### src/rtl/cs_approx_avg.sv
// cs_approx_avg: streaming approximate-average filter over a 9-sample window.
// Y = floor((S + 9*Xappr) / 8), where S is the window sum and Xappr is the
// largest window sample not exceeding the window mean (exact test 9*Wi <= S).
module cs_approx_avg (
    input  logic       clk,
    input  logic       reset,
    input  logic [7:0] X,
    output logic [9:0] Y
);

    // w_q[8] is the newest sample, w_q[0] the oldest
    logic [7:0]  w_q [9];
    logic [7:0]  w_d [9];

    logic [11:0] sum;
    logic [7:0]  xappr;
    logic [12:0] y_full;

    // Next window: shift toward index 0 and append the new sample at the top
    always_comb begin
        for (int unsigned i = 0; i < 8; i++) begin
            w_d[i] = w_q[i + 1];
        end
        w_d[8] = X;
    end

    // Window register; reset clears all history immediately
    always_ff @(posedge clk or posedge reset) begin
        if (reset) begin
            for (int unsigned i = 0; i < 9; i++) begin
                w_q[i] <= '0;
            end
        end else begin
            for (int unsigned i = 0; i < 9; i++) begin
                w_q[i] <= w_d[i];
            end
        end
    end

    // Window sum (max 2295, fits 12 bits)
    always_comb begin
        sum = '0;
        for (int unsigned i = 0; i < 9; i++) begin
            sum = sum + {4'b0000, w_q[i]};
        end
    end

    // Largest eligible sample; 9*Wi is formed as Wi*8 + Wi to avoid a multiplier.
    // Starting from 0 is safe because the window minimum is always eligible.
    always_comb begin
        logic [11:0] w9;
        xappr = '0;
        for (int unsigned i = 0; i < 9; i++) begin
            w9 = {1'b0, w_q[i], 3'b000} + {4'b0000, w_q[i]};
            if ((w9 <= sum) && (w_q[i] > xappr)) begin
                xappr = w_q[i];
            end
        end
    end

    // Output: (S + 9*Xappr) >> 3, intermediate max 4590 fits 13 bits
    always_comb begin
        y_full = {1'b0, sum} + {2'b00, xappr, 3'b000} + {5'b00000, xappr};
        Y      = y_full[12:3];
    end

endmodule

### config.mk
export PLATFORM = asap7
export DESIGN_NAME = cs_approx_avg
export DESIGN_NICKNAME = d
export VERILOG_FILES = /design/src/rtl/cs_approx_avg.sv
export SDC_FILE = /design/constraint.sdc
export NUM_CORES = 1
export LEC_CHECK = 0
export ABC_AREA = 0
export BUFFER_PORTS_ARGS = -buffer_cell BUFx2_ASAP7_75t_R
export CELL_PAD_IN_SITES_DETAIL_PLACEMENT = 0
export CELL_PAD_IN_SITES_GLOBAL_PLACEMENT = 1
export CORE_ASPECT_RATIO = 0.6
export CORE_MARGIN = 3
export CORE_UTILIZATION = 55
export CORNER = WC
export DETAILED_ROUTE_END_ITERATION = 8
export PLACE_DENSITY = 0.95
export SKIP_CTS_REPAIR_TIMING = 1
export SLEW_MARGIN = 20
export SYNTH_ARGS = -nofsm -noshare
export SYNTH_HDL_FRONTEND = slang
export SYNTH_SLANG_ARGS = --single-unit
### constraint.sdc
# times in ps, capacitances in fF
create_clock -name clk -period 13610 [get_ports clk]
set_input_delay 2041.5 -clock clk [delete_from_list [all_inputs] [get_ports clk]]
set_output_delay 2041.5 -clock clk [all_outputs]
set_load 5 [all_outputs]
==> results of run 1 <==
## layer usage
layer  track usage, %  vias up  wire length [um]
M1                  -     4347                 -
M2               23.8     7162              1490
M3               14.9     1427              1780
M4               4.61       48               912
M5              0.813        0                27
M6                  0        0                 0
M7                  0        -                 0
## cell usage in the layout (no fill, tap or decap), drive strengths merged
cell type,synthesis,layout
AO22,10,10
AOI211,8,8
AO32,9,9
BUF,73,50
AO211,9,9
AO33,1,1
NOR2,27,27
NAND3,3,3
FA,96,96
OA211,43,43
MAJ,103,103
OAI22,4,4
AOI22,4,4
OR5,3,3
OR2,55,55
AO21,80,80
NOR3,9,9
TIEHI,1,72
AND4,13,13
OA222,3,3
OR3,54,54
AOI221,4,4
OA22,6,6
AND3,30,30
NAND2,88,88
DFFASRHQN,72,72
AND2,54,54
OR4,17,17
AO221,24,24
OAI21,21,21
AND5,4,4
AOI21,30,30
OA21,75,75
INV,175,179
AO31,2,2
OA221,3,3
OA31,8,8
XNOR2,85,85
XOR2,15,15
## worst max path at each step
stage | start | end | slack [ps] | cells after the start
finish | w_d[34] | Y[7] | 6802 | 69
global route | w_d[34] | Y[7] | 6656 | 69
CTS | w_d[34] | Y[7] | 6864 | 69
detailed placement | w_d[34] | Y[7] | 6967 | 69
global placement | w_d[34] | Y[7] | 7058 | 69
floorplan | w_d[34] | Y[7] | 7548 | 79
## metrics by stage
step / cell area [um^2] / cells
after floorplan: 169 / 1392
after global placement: 168 / 1447
after detailed placement: 168 / 1447
after CTS: 170 / 1463
after global routing: 170 / 1469
final: 170 / 1469
## area by class of cell
| type | instances | area share [%] |
|---|---|---|
| Clock inverter | 4 | 0.180 |
| Timing Repair Buffer | 38 | 1.66 |
| Clock buffer | 12 | 1.25 |
| Sequential cell | 72 | 16.0 |
| Tie cell | 72 | 1.85 |
| Multi-Input combinational cell | 1000 | 72.8 |
| Inverter | 175 | 4.58 |
| Tap cell | 96 | 1.64 |
## critical path: cells and delay by family (launching register included)
family                   cells  cell delay, ps
XOR/XNOR                     5             255
adder cells (fa/ha/maj)      9             806
AO/OA/AOI/OAI               29            1878
buffers and inverters        7             359
AND/OR/NAND/NOR             19            1200
flip-flops                   1             136
## sequential cells by signal, indices dropped and copies added, names as in the netlist
register and cells:
w_q 8, w_d 64
## logic make-up (layout without fill, tap and decap cells)
family	after synthesis	in the layout	share of synthesized area, %
compound gates	344	344	25.0
xor+xnor	100	100	9.75
fa+ha+maj	199	199	20.0
buf+inv	248	229	8.53
flops	72	72	16.5
other cells	1	72	0.0264
simple gates	357	357	20.2
==> metrics.md, run 1 <==
| Metric | Value |
|---|---|
| Syn Area/Cell | `roughly 0.13 um^2` |
| Setup Crit Path Kind | `register to output port` |
| Worst Setup End Kind | `output port` |
| Ant. Diodes | `0` |
| Final worst slack | `approximately 6800 ps` |
| Die ar. | `roughly 550 um^2` |
| Synth-to-Final Area Change | `2.92%` |
| Async SR Flop Fraction | `100%` |
| Min Clock Period, post-route | `between 6000 and 7000 ps` |
| CP max FO | `37` |
| Hold path cells | `1` |
| Core Region | `between 200 and 300 um^2` |
| Top_reg_cell synth | `DFFASRHQNx1` |
| Detailed Route Iter0 Violations | `between 300 and 400` |
| Tcrit/Tclk final | `~50%` |
| Vias | `13000` |
| Required time of the critical path | `approximately 12000 ps` |
| CP Data Arrival Time | `between 4000 and 5000 ps` |
| I/O Buffers | `19` |
| Post-placement setup slack | `between 6000 and 7000 ps` |
| Fmax | `~150 MHz` |
| Final Setup Violations | `0` |
| Top-count cell post-synth | `INVx1` |
| Reg clk slew, reported paths | `25 ps` |
| Wire per inst | `about 2.9 um` |
| Die Ht | `approximately 19 um` |
| Fillers | `~1500` |
| Clock Skew | `around 4.2 ps` |
| Hold crit path type | `register to register` |
| Global-route wire length before repair | `6270 um` |
| Cell mode on critical path | `FAx1` |
| CP Launch Type | `register` |
| Status | `completed` |
| Synthesized area | `between 150 and 200 um^2` |
| Slew HR | `22.8%` |
| Crit path max-delay cell type | `DFFASRHQNx1` |
| R2r setup slk | `~13000 ps` |
| Top-level I/O count | `20` |
| Reg2Reg Launch Point | `w_d[56]` |
| Num CTS Buffers | `9` |
| Clock root buffer | `BUFx8` |
| Vias in the first global route | `10700` |
| Final Max Tran Viols | `0` |
| Synth area leaders | `DFFASRHQNx1, FAx1, MAJx2` |
| TritonCTS clock tree | `built` |
| Clock sink count | `72` |
| H-tree depth | `3` |
| Util after Layout | `around 59%` |
| Clk buf depth | `2` |
| Least-Margin Pin Slew | `between 200 and 250 ps` |
| Worst hold margin | `approximately 130 ps` |
| Skew-Pair Late Insertion Delay | `83 ps` |
| Die W | `about 28 um` |
| Post-synth cell types | `55` |
| DPL Wire Length | `between 3000 and 4000 um` |
| Worst reg2reg path endpoint | `w_d[64]` |
| Starting Density | `57.2%` |
| Nets | `roughly 1500` |
| Post-detailed-route DRC marker count | `0` |
| FF+latch count, synth | `just over 70` |
| Max incr delay on CP | `136 ps` |
| Multi-input logic area | `124 um^2` |
| Hold Crit Endpoint | `w_d[20]` |
| MaxCap Viol Count | `0` |
| Placer congestion estimate | `0.614` |
| Total GRT Usage | `~9.0%` |
| Sequential element share of the synthesized area | `between 10% and 20%` |
| Share of layout cells above drive strength 1 | `38.0%` |
| Hold Vio Cnt, Final | `0` |
| Worst Min Path Start | `w_d[12]` |
| Remaining antenna violation count after routing | `0` |
| Initial DRT Pass Iterations | `4` |
| YS warnings | `1` |
| Count of standard-cell rows | `48` |
| Post-synth top area cell | `DFFASRHQNx1` |
| GRT overflow | `0` |
| RSZ-0062 raised after global routing | `no` |
| Vias per cell | `about 8.8` |
| Commonest cells post-synth | `INVx1, MAJx2, FAx1` |
| Top-area cell type share of the netlist area | `between 10% and 20%` |
| DRT Wirelength | `about 4200 um` |
| Sequential Area | `27.3 um^2` |
| Largest net degree at the start of global routing | `42` |
| Post-Synthesis Cells | `~1300` |
| Setup Total Neg Slack | `0 ps` |
| Worst r2r path cells | `1` |
Power of run 1 is left out: the tool's default activity adds up to more than one toggle a clock period on the data nets, which glitch-free logic cannot reach.
==> inputs of run 2 (changes only) <==
--- a/config.mk
+++ b/config.mk
@@ -11,10 +11,10 @@
 export CELL_PAD_IN_SITES_GLOBAL_PLACEMENT = 1
 export CORE_ASPECT_RATIO = 0.6
 export CORE_MARGIN = 3
-export CORE_UTILIZATION = 55
+export CORE_UTILIZATION = 52
 export CORNER = WC
 export DETAILED_ROUTE_END_ITERATION = 8
-export PLACE_DENSITY = 0.95
+export PLACE_DENSITY = 0.91
 export SKIP_CTS_REPAIR_TIMING = 1
 export SLEW_MARGIN = 20
 export SYNTH_ARGS = -nofsm -noshare
==> constraint.sdc (replaced) <==
# times in ps, capacitances in fF
create_clock -name clk -period 6390 [get_ports clk]
set_input_delay 958.5 -clock clk [delete_from_list [all_inputs] [get_ports clk]]
set_output_delay 958.5 -clock clk [all_outputs]
set_load 5 [all_outputs]
==> metrics.md, run 2 (synthesis gave the netlist of run 1 again) <==
| Metric | Value |
|---|---|
| Top-level I/O count | `20` |
| Commonest non-fill, non-tap cell in the layout | `INVx1` |
| Core Region | `311 um^2` |
| Die Ht | `~20 um` |
| Post-detailed-route DRC marker count | `0` |
| Vias in the first global route | `~11000` |
| Ant. Diodes | `0` |
| Global-route wire length before repair | `approximately 6400 um` |
| Hold Vio Cnt, Final | `0` |
| Post-placement setup slack | `roughly 840 ps` |
| Vias | `roughly 13000` |
| I/O Buffers | `19` |
| Required time of the critical path | `roughly 5400 ps` |
| GRT overflow | `0` |
| Min Clock Period, post-route | `~5700 ps` |
| Worst Setup End Kind | `output port` |
| Die ar. | `576 um^2` |
| Clock root buffer | `BUFx8` |
| RSZ-0062 raised after global routing | `no` |
| Wire per inst | `approximately 2.9 um` |
| Hold crit path type | `register to register` |
| Clock sink count | `72` |
| Synth-to-Final Area Change | `2.64%` |
| CP Data Arrival Time | `4748 ps` |
| Largest net degree at the start of global routing | `38` |
| Clk buf depth | `2` |
| Num CTS Buffers | `9` |
| Reg clk slew, reported paths | `27 ps` |
| Crit path max-delay cell type | `FAx1` |
| Slew HR | `23.1%` |
| Placer congestion estimate | `0.610` |
| Skew-Pair Late Insertion Delay | `85 ps` |
| Die W | `approximately 29 um` |
| Largest register FFs | `64` |
| Cell mode on critical path | `FAx1` |
| Fmax | `around 180 MHz` |
| Final Setup Violations | `0` |
| Final Max Tran Viols | `0` |
| Remaining antenna violation count after routing | `0` |
| Tcrit/Tclk final | `89.3%` |
| Starting Density | `53.3%` |
| Max incr delay on CP | `around 140 ps` |
| DRT Wirelength | `~4300 um` |
| Clock Skew | `around 6.6 ps` |
| MaxCap Viol Count | `0` |
| H-tree depth | `3` |
| Detailed Route Iter0 Violations | `roughly 450` |
| Vias per cell | `8.92` |
| Setup Total Neg Slack | `0 ps` |
| Initial DRT Pass Iterations | `4` |
| Setup Crit Path Kind | `register to output port` |
| Total GRT Usage | `slightly below 9%` |
| Nets | `between 1000 and 1500` |
| Least-Margin Pin Slew | `between 200 and 250 ps` |
| Most frequent cells in the layout | `INVx1, MAJx2, FAx1, NAND2x1` |
| DPL Wire Length | `about 3400 um` |
| Final worst slack | `~680 ps` |
| TritonCTS clock tree | `built` |
| Share of layout cells above drive strength 1 | `37.8%` |
| Status | `completed` |
| CP max FO | `37` |
| CP Launch Type | `register` |
| Count of standard-cell rows | `50` |
==> run 2: worst max-delay path, delay by kind of cell, from the launching register on <==
family	cells	cell delay, ps
flip-flops	1	138
AND/OR/NAND/NOR	19	1274
XOR/XNOR	5	256
adder cells (fa/ha/maj)	9	797
buffers and inverters	6	272
AO/OA/AOI/OAI	29	1886
==> run 2: cell type report <==
cell class	instances	area, um^2
clock inverter	7	0.685
sequential	72	27.3
fill	1532	141
inverter	175	7.80
tap	100	2.92
timing repair buffer	33	2.42
tie	72	3.15
clock buffer	9	1.57
multi-input combinational	1000	124
==> run 2: per-stage QoR <==
step                      hold WS (ps)  util, %  instance area [um^2]  instances
after global placement             127     54.0                   168       1450
after detailed placement           127     54.0                   168       1450
after CTS                          127     54.7                   170       1466
after floorplan                    110        -                   169       1392
final                              127     54.7                   170       1468
after global routing               133     54.7                   170       1468
==> run 2: per-layer routing <==
layer | global-route usage (%) | vias up | wire length [um]
M3 | 14.5 | 1412 | 1750
M5 | 0.844 | 2 | 38
M1 | - | 4343 | -
M2 | 24.0 | 7275 | 1580
M7 | 0 | - | 0
M4 | 3.98 | 63 | 920
M6 | 0 | 0 | 1
==> run 2: path summary, 6_finish.rpt <==
| check | to | slack (ps) | cells past startpoint | startpoint |
|---|---|---|---|---|
| setup / recovery | Y[7] | 684 | 68 | w_d[34] |
| hold / removal | w_d[25] | 127 | 1 | w_d[17] |
| setup reg to reg | w_q[65] | 6101 | 1 | w_d[65] |
| hold reg to reg | w_d[25] | 127 | 1 | w_d[17] |
| max in group asynchronous | w_d[17] | 5265 | 3 | reset |
| min in group asynchronous | w_d[15] | 918 | 2 | reset |
Power of run 2 is left out for the same reason.
==> inputs of run 3 (changes only) <==
--- a/config.mk
+++ b/config.mk
@@ -11,10 +11,10 @@
 export CELL_PAD_IN_SITES_GLOBAL_PLACEMENT = 1
 export CORE_ASPECT_RATIO = 0.6
 export CORE_MARGIN = 3
-export CORE_UTILIZATION = 52
+export CORE_UTILIZATION = 47
 export CORNER = WC
 export DETAILED_ROUTE_END_ITERATION = 8
-export PLACE_DENSITY = 0.91
+export PLACE_DENSITY = 0.87
 export SKIP_CTS_REPAIR_TIMING = 1
 export SLEW_MARGIN = 20
 export SYNTH_ARGS = -nofsm -noshare
==> constraint.sdc (replaced) <==
# times in ps, capacitances in fF
create_clock -name clk -period 5180 [get_ports clk]
set_input_delay 777 -clock clk [delete_from_list [all_inputs] [get_ports clk]]
set_output_delay 777 -clock clk [all_outputs]
set_load 5 [all_outputs]
==> metrics.md, run 3 (synthesis gave the netlist of run 1 again) <==
| Metric | Value |
|---|---|
| Status | `completed` |
| CP max FO | `13` |
| Remaining antenna violation count after routing | `0` |
| Die W | `slightly above 30 um` |
| Clock root buffer | `BUFx8` |
| Post-placement setup slack | `-67.6 ps` |
| I/O Buffers | `19` |
| CP delay by family, top | `compound AO/OA/AOI/OAI gates` |
| Top-level I/O count | `20` |
| Global-route wire length before repair | `6520 um` |
| H-tree depth | `3` |
| Total GRT Usage | `8.26%` |
| Share of layout cells above drive strength 1 | `41.9%` |
| TritonCTS clock tree | `built` |
| Max incr delay on CP | `approximately 140 ps` |
| Final worst slack | `roughly 88 ps` |
| Clk buf depth | `2` |
| Slew HR | `29.2%` |
| Cell mode on critical path | `FAx1` |
| Starting Density | `48.8%` |
| Placer congestion estimate | `between 0.6 and 0.7` |
| Util after Layout | `approximately half` |
| Required time of the critical path | `between 4000 and 5000 ps` |
| Skew-Pair Late Insertion Delay | `slightly above 80 ps` |
| Dpl cells | `1486` |
| Final Max Tran Viols | `0` |
| Final Setup Violations | `0` |
| Hold crit path type | `register to register` |
| Synth-to-Final Area Change | `6.62%` |
| DRT Wirelength | `about 4500 um` |
| Most frequent cells in the layout | `INVx1, MAJx2, FAx1, BUFx2, NAND2x1` |
| Min Clock Period, post-route | `5092 ps` |
| Multi-input logic area | `approximately 120 um^2` |
| Clock Skew | `around 4.4 ps` |
| Fmax | `between 150 and 200 MHz` |
| Hold Vio Cnt, Final | `0` |
| MaxCap Viol Count | `0` |
| Clock sink count | `72` |
| Final cell count without fillers | `roughly 1500` |
| Reg clk slew, reported paths | `between 20 and 30 ps` |
| Largest register FFs | `64` |
| Crit path max-delay cell type | `FAx1` |
| Vias in the first global route | `approximately 11000` |
| Die ar. | `621 um^2` |
| Worst hold margin | `between 90 and 100 ps` |
| Wire per inst | `about 2.9 um` |
| Post-detailed-route DRC marker count | `0` |
| Core Region | `roughly 340 um^2` |
| CP Launch Type | `register` |
| Vias | `between 10000 and 15000` |
| GRT overflow | `0` |
| Nets | `roughly 1500` |
| Worst path bufs/invs | `11` |
| CP Data Arrival Time | `~4300 ps` |
| Fillers | `around 1700` |
| Count of standard-cell rows | `52` |
| Worst Setup End Kind | `output port` |
| Commonest non-fill, non-tap cell in the layout | `INVx1` |
| Setup Crit Path Kind | `register to output port` |
| DPL Wire Length | `3550 um` |
| Die Ht | `approximately 21 um` |
| Largest net degree at the start of global routing | `43` |
| Vias per cell | `between 8 and 9` |
| Sequential Area | `roughly 27 um^2` |
| Least-Margin Pin Slew | `227 ps` |
| Detailed Route Iter0 Violations | `about 360` |
| Ant. Diodes | `0` |
| Initial DRT Pass Iterations | `4` |
| Num CTS Buffers | `9` |
| Tcrit/Tclk final | `98.3%` |
## run 3: changes by cell type in the layout (fill, tap and decap cells not counted), sizes merged
cell and delta:
BUF +76, INV -5, NAND2 +1, OA221 +1
## run 3: final timing paths
check / from / endpoint / slack (ps) / depth (start not counted)
min reg2reg: w_d[42] / w_d[50] / 90 / 1
max in group asynchronous: reset / w_d[19] / 4212 / 3
max reg2reg: w_d[63] / w_d[71] / 4855 / 2
min in group asynchronous: reset / w_d[15] / 749 / 2
max: w_d[26] / Y[7] / 88 / 73
min: w_d[42] / w_d[50] / 90 / 1
## run 3: per-stage QoR
step | TNS [ps] | area, um^2
after floorplan | 0 | 169
final | 0 | 177
after global placement | 0 | 170
after global routing | -26.3 | 177
after detailed placement | -194 | 170
after CTS | -780 | 173
## run 3: final cells by class
| type | count | share of cell area [%] |
|---|---|---|
| Tap cell | 104 | 1.72 |
| Inverter | 175 | 4.49 |
| Clock inverter | 2 | 0.0991 |
| Tie cell | 72 | 1.78 |
| Timing Repair Buffer | 104 | 4.43 |
| Clock buffer | 14 | 1.45 |
| Sequential cell | 72 | 15.5 |
| Multi-Input combinational cell | 1002 | 70.6 |
## run 3: metal layers
metal	track usage [%]	share of wire (%)	up-vias	wire length (um)
M7	0	0	-	0
M6	0.0767	0.16	0	7
M5	1.18	1.6	10	70
M4	4.79	22	76	998
M3	12.9	40	1441	1780
M2	21.8	37	7286	1650
M1	-	-	4489	-
Power of run 3 is left out for the same reason.
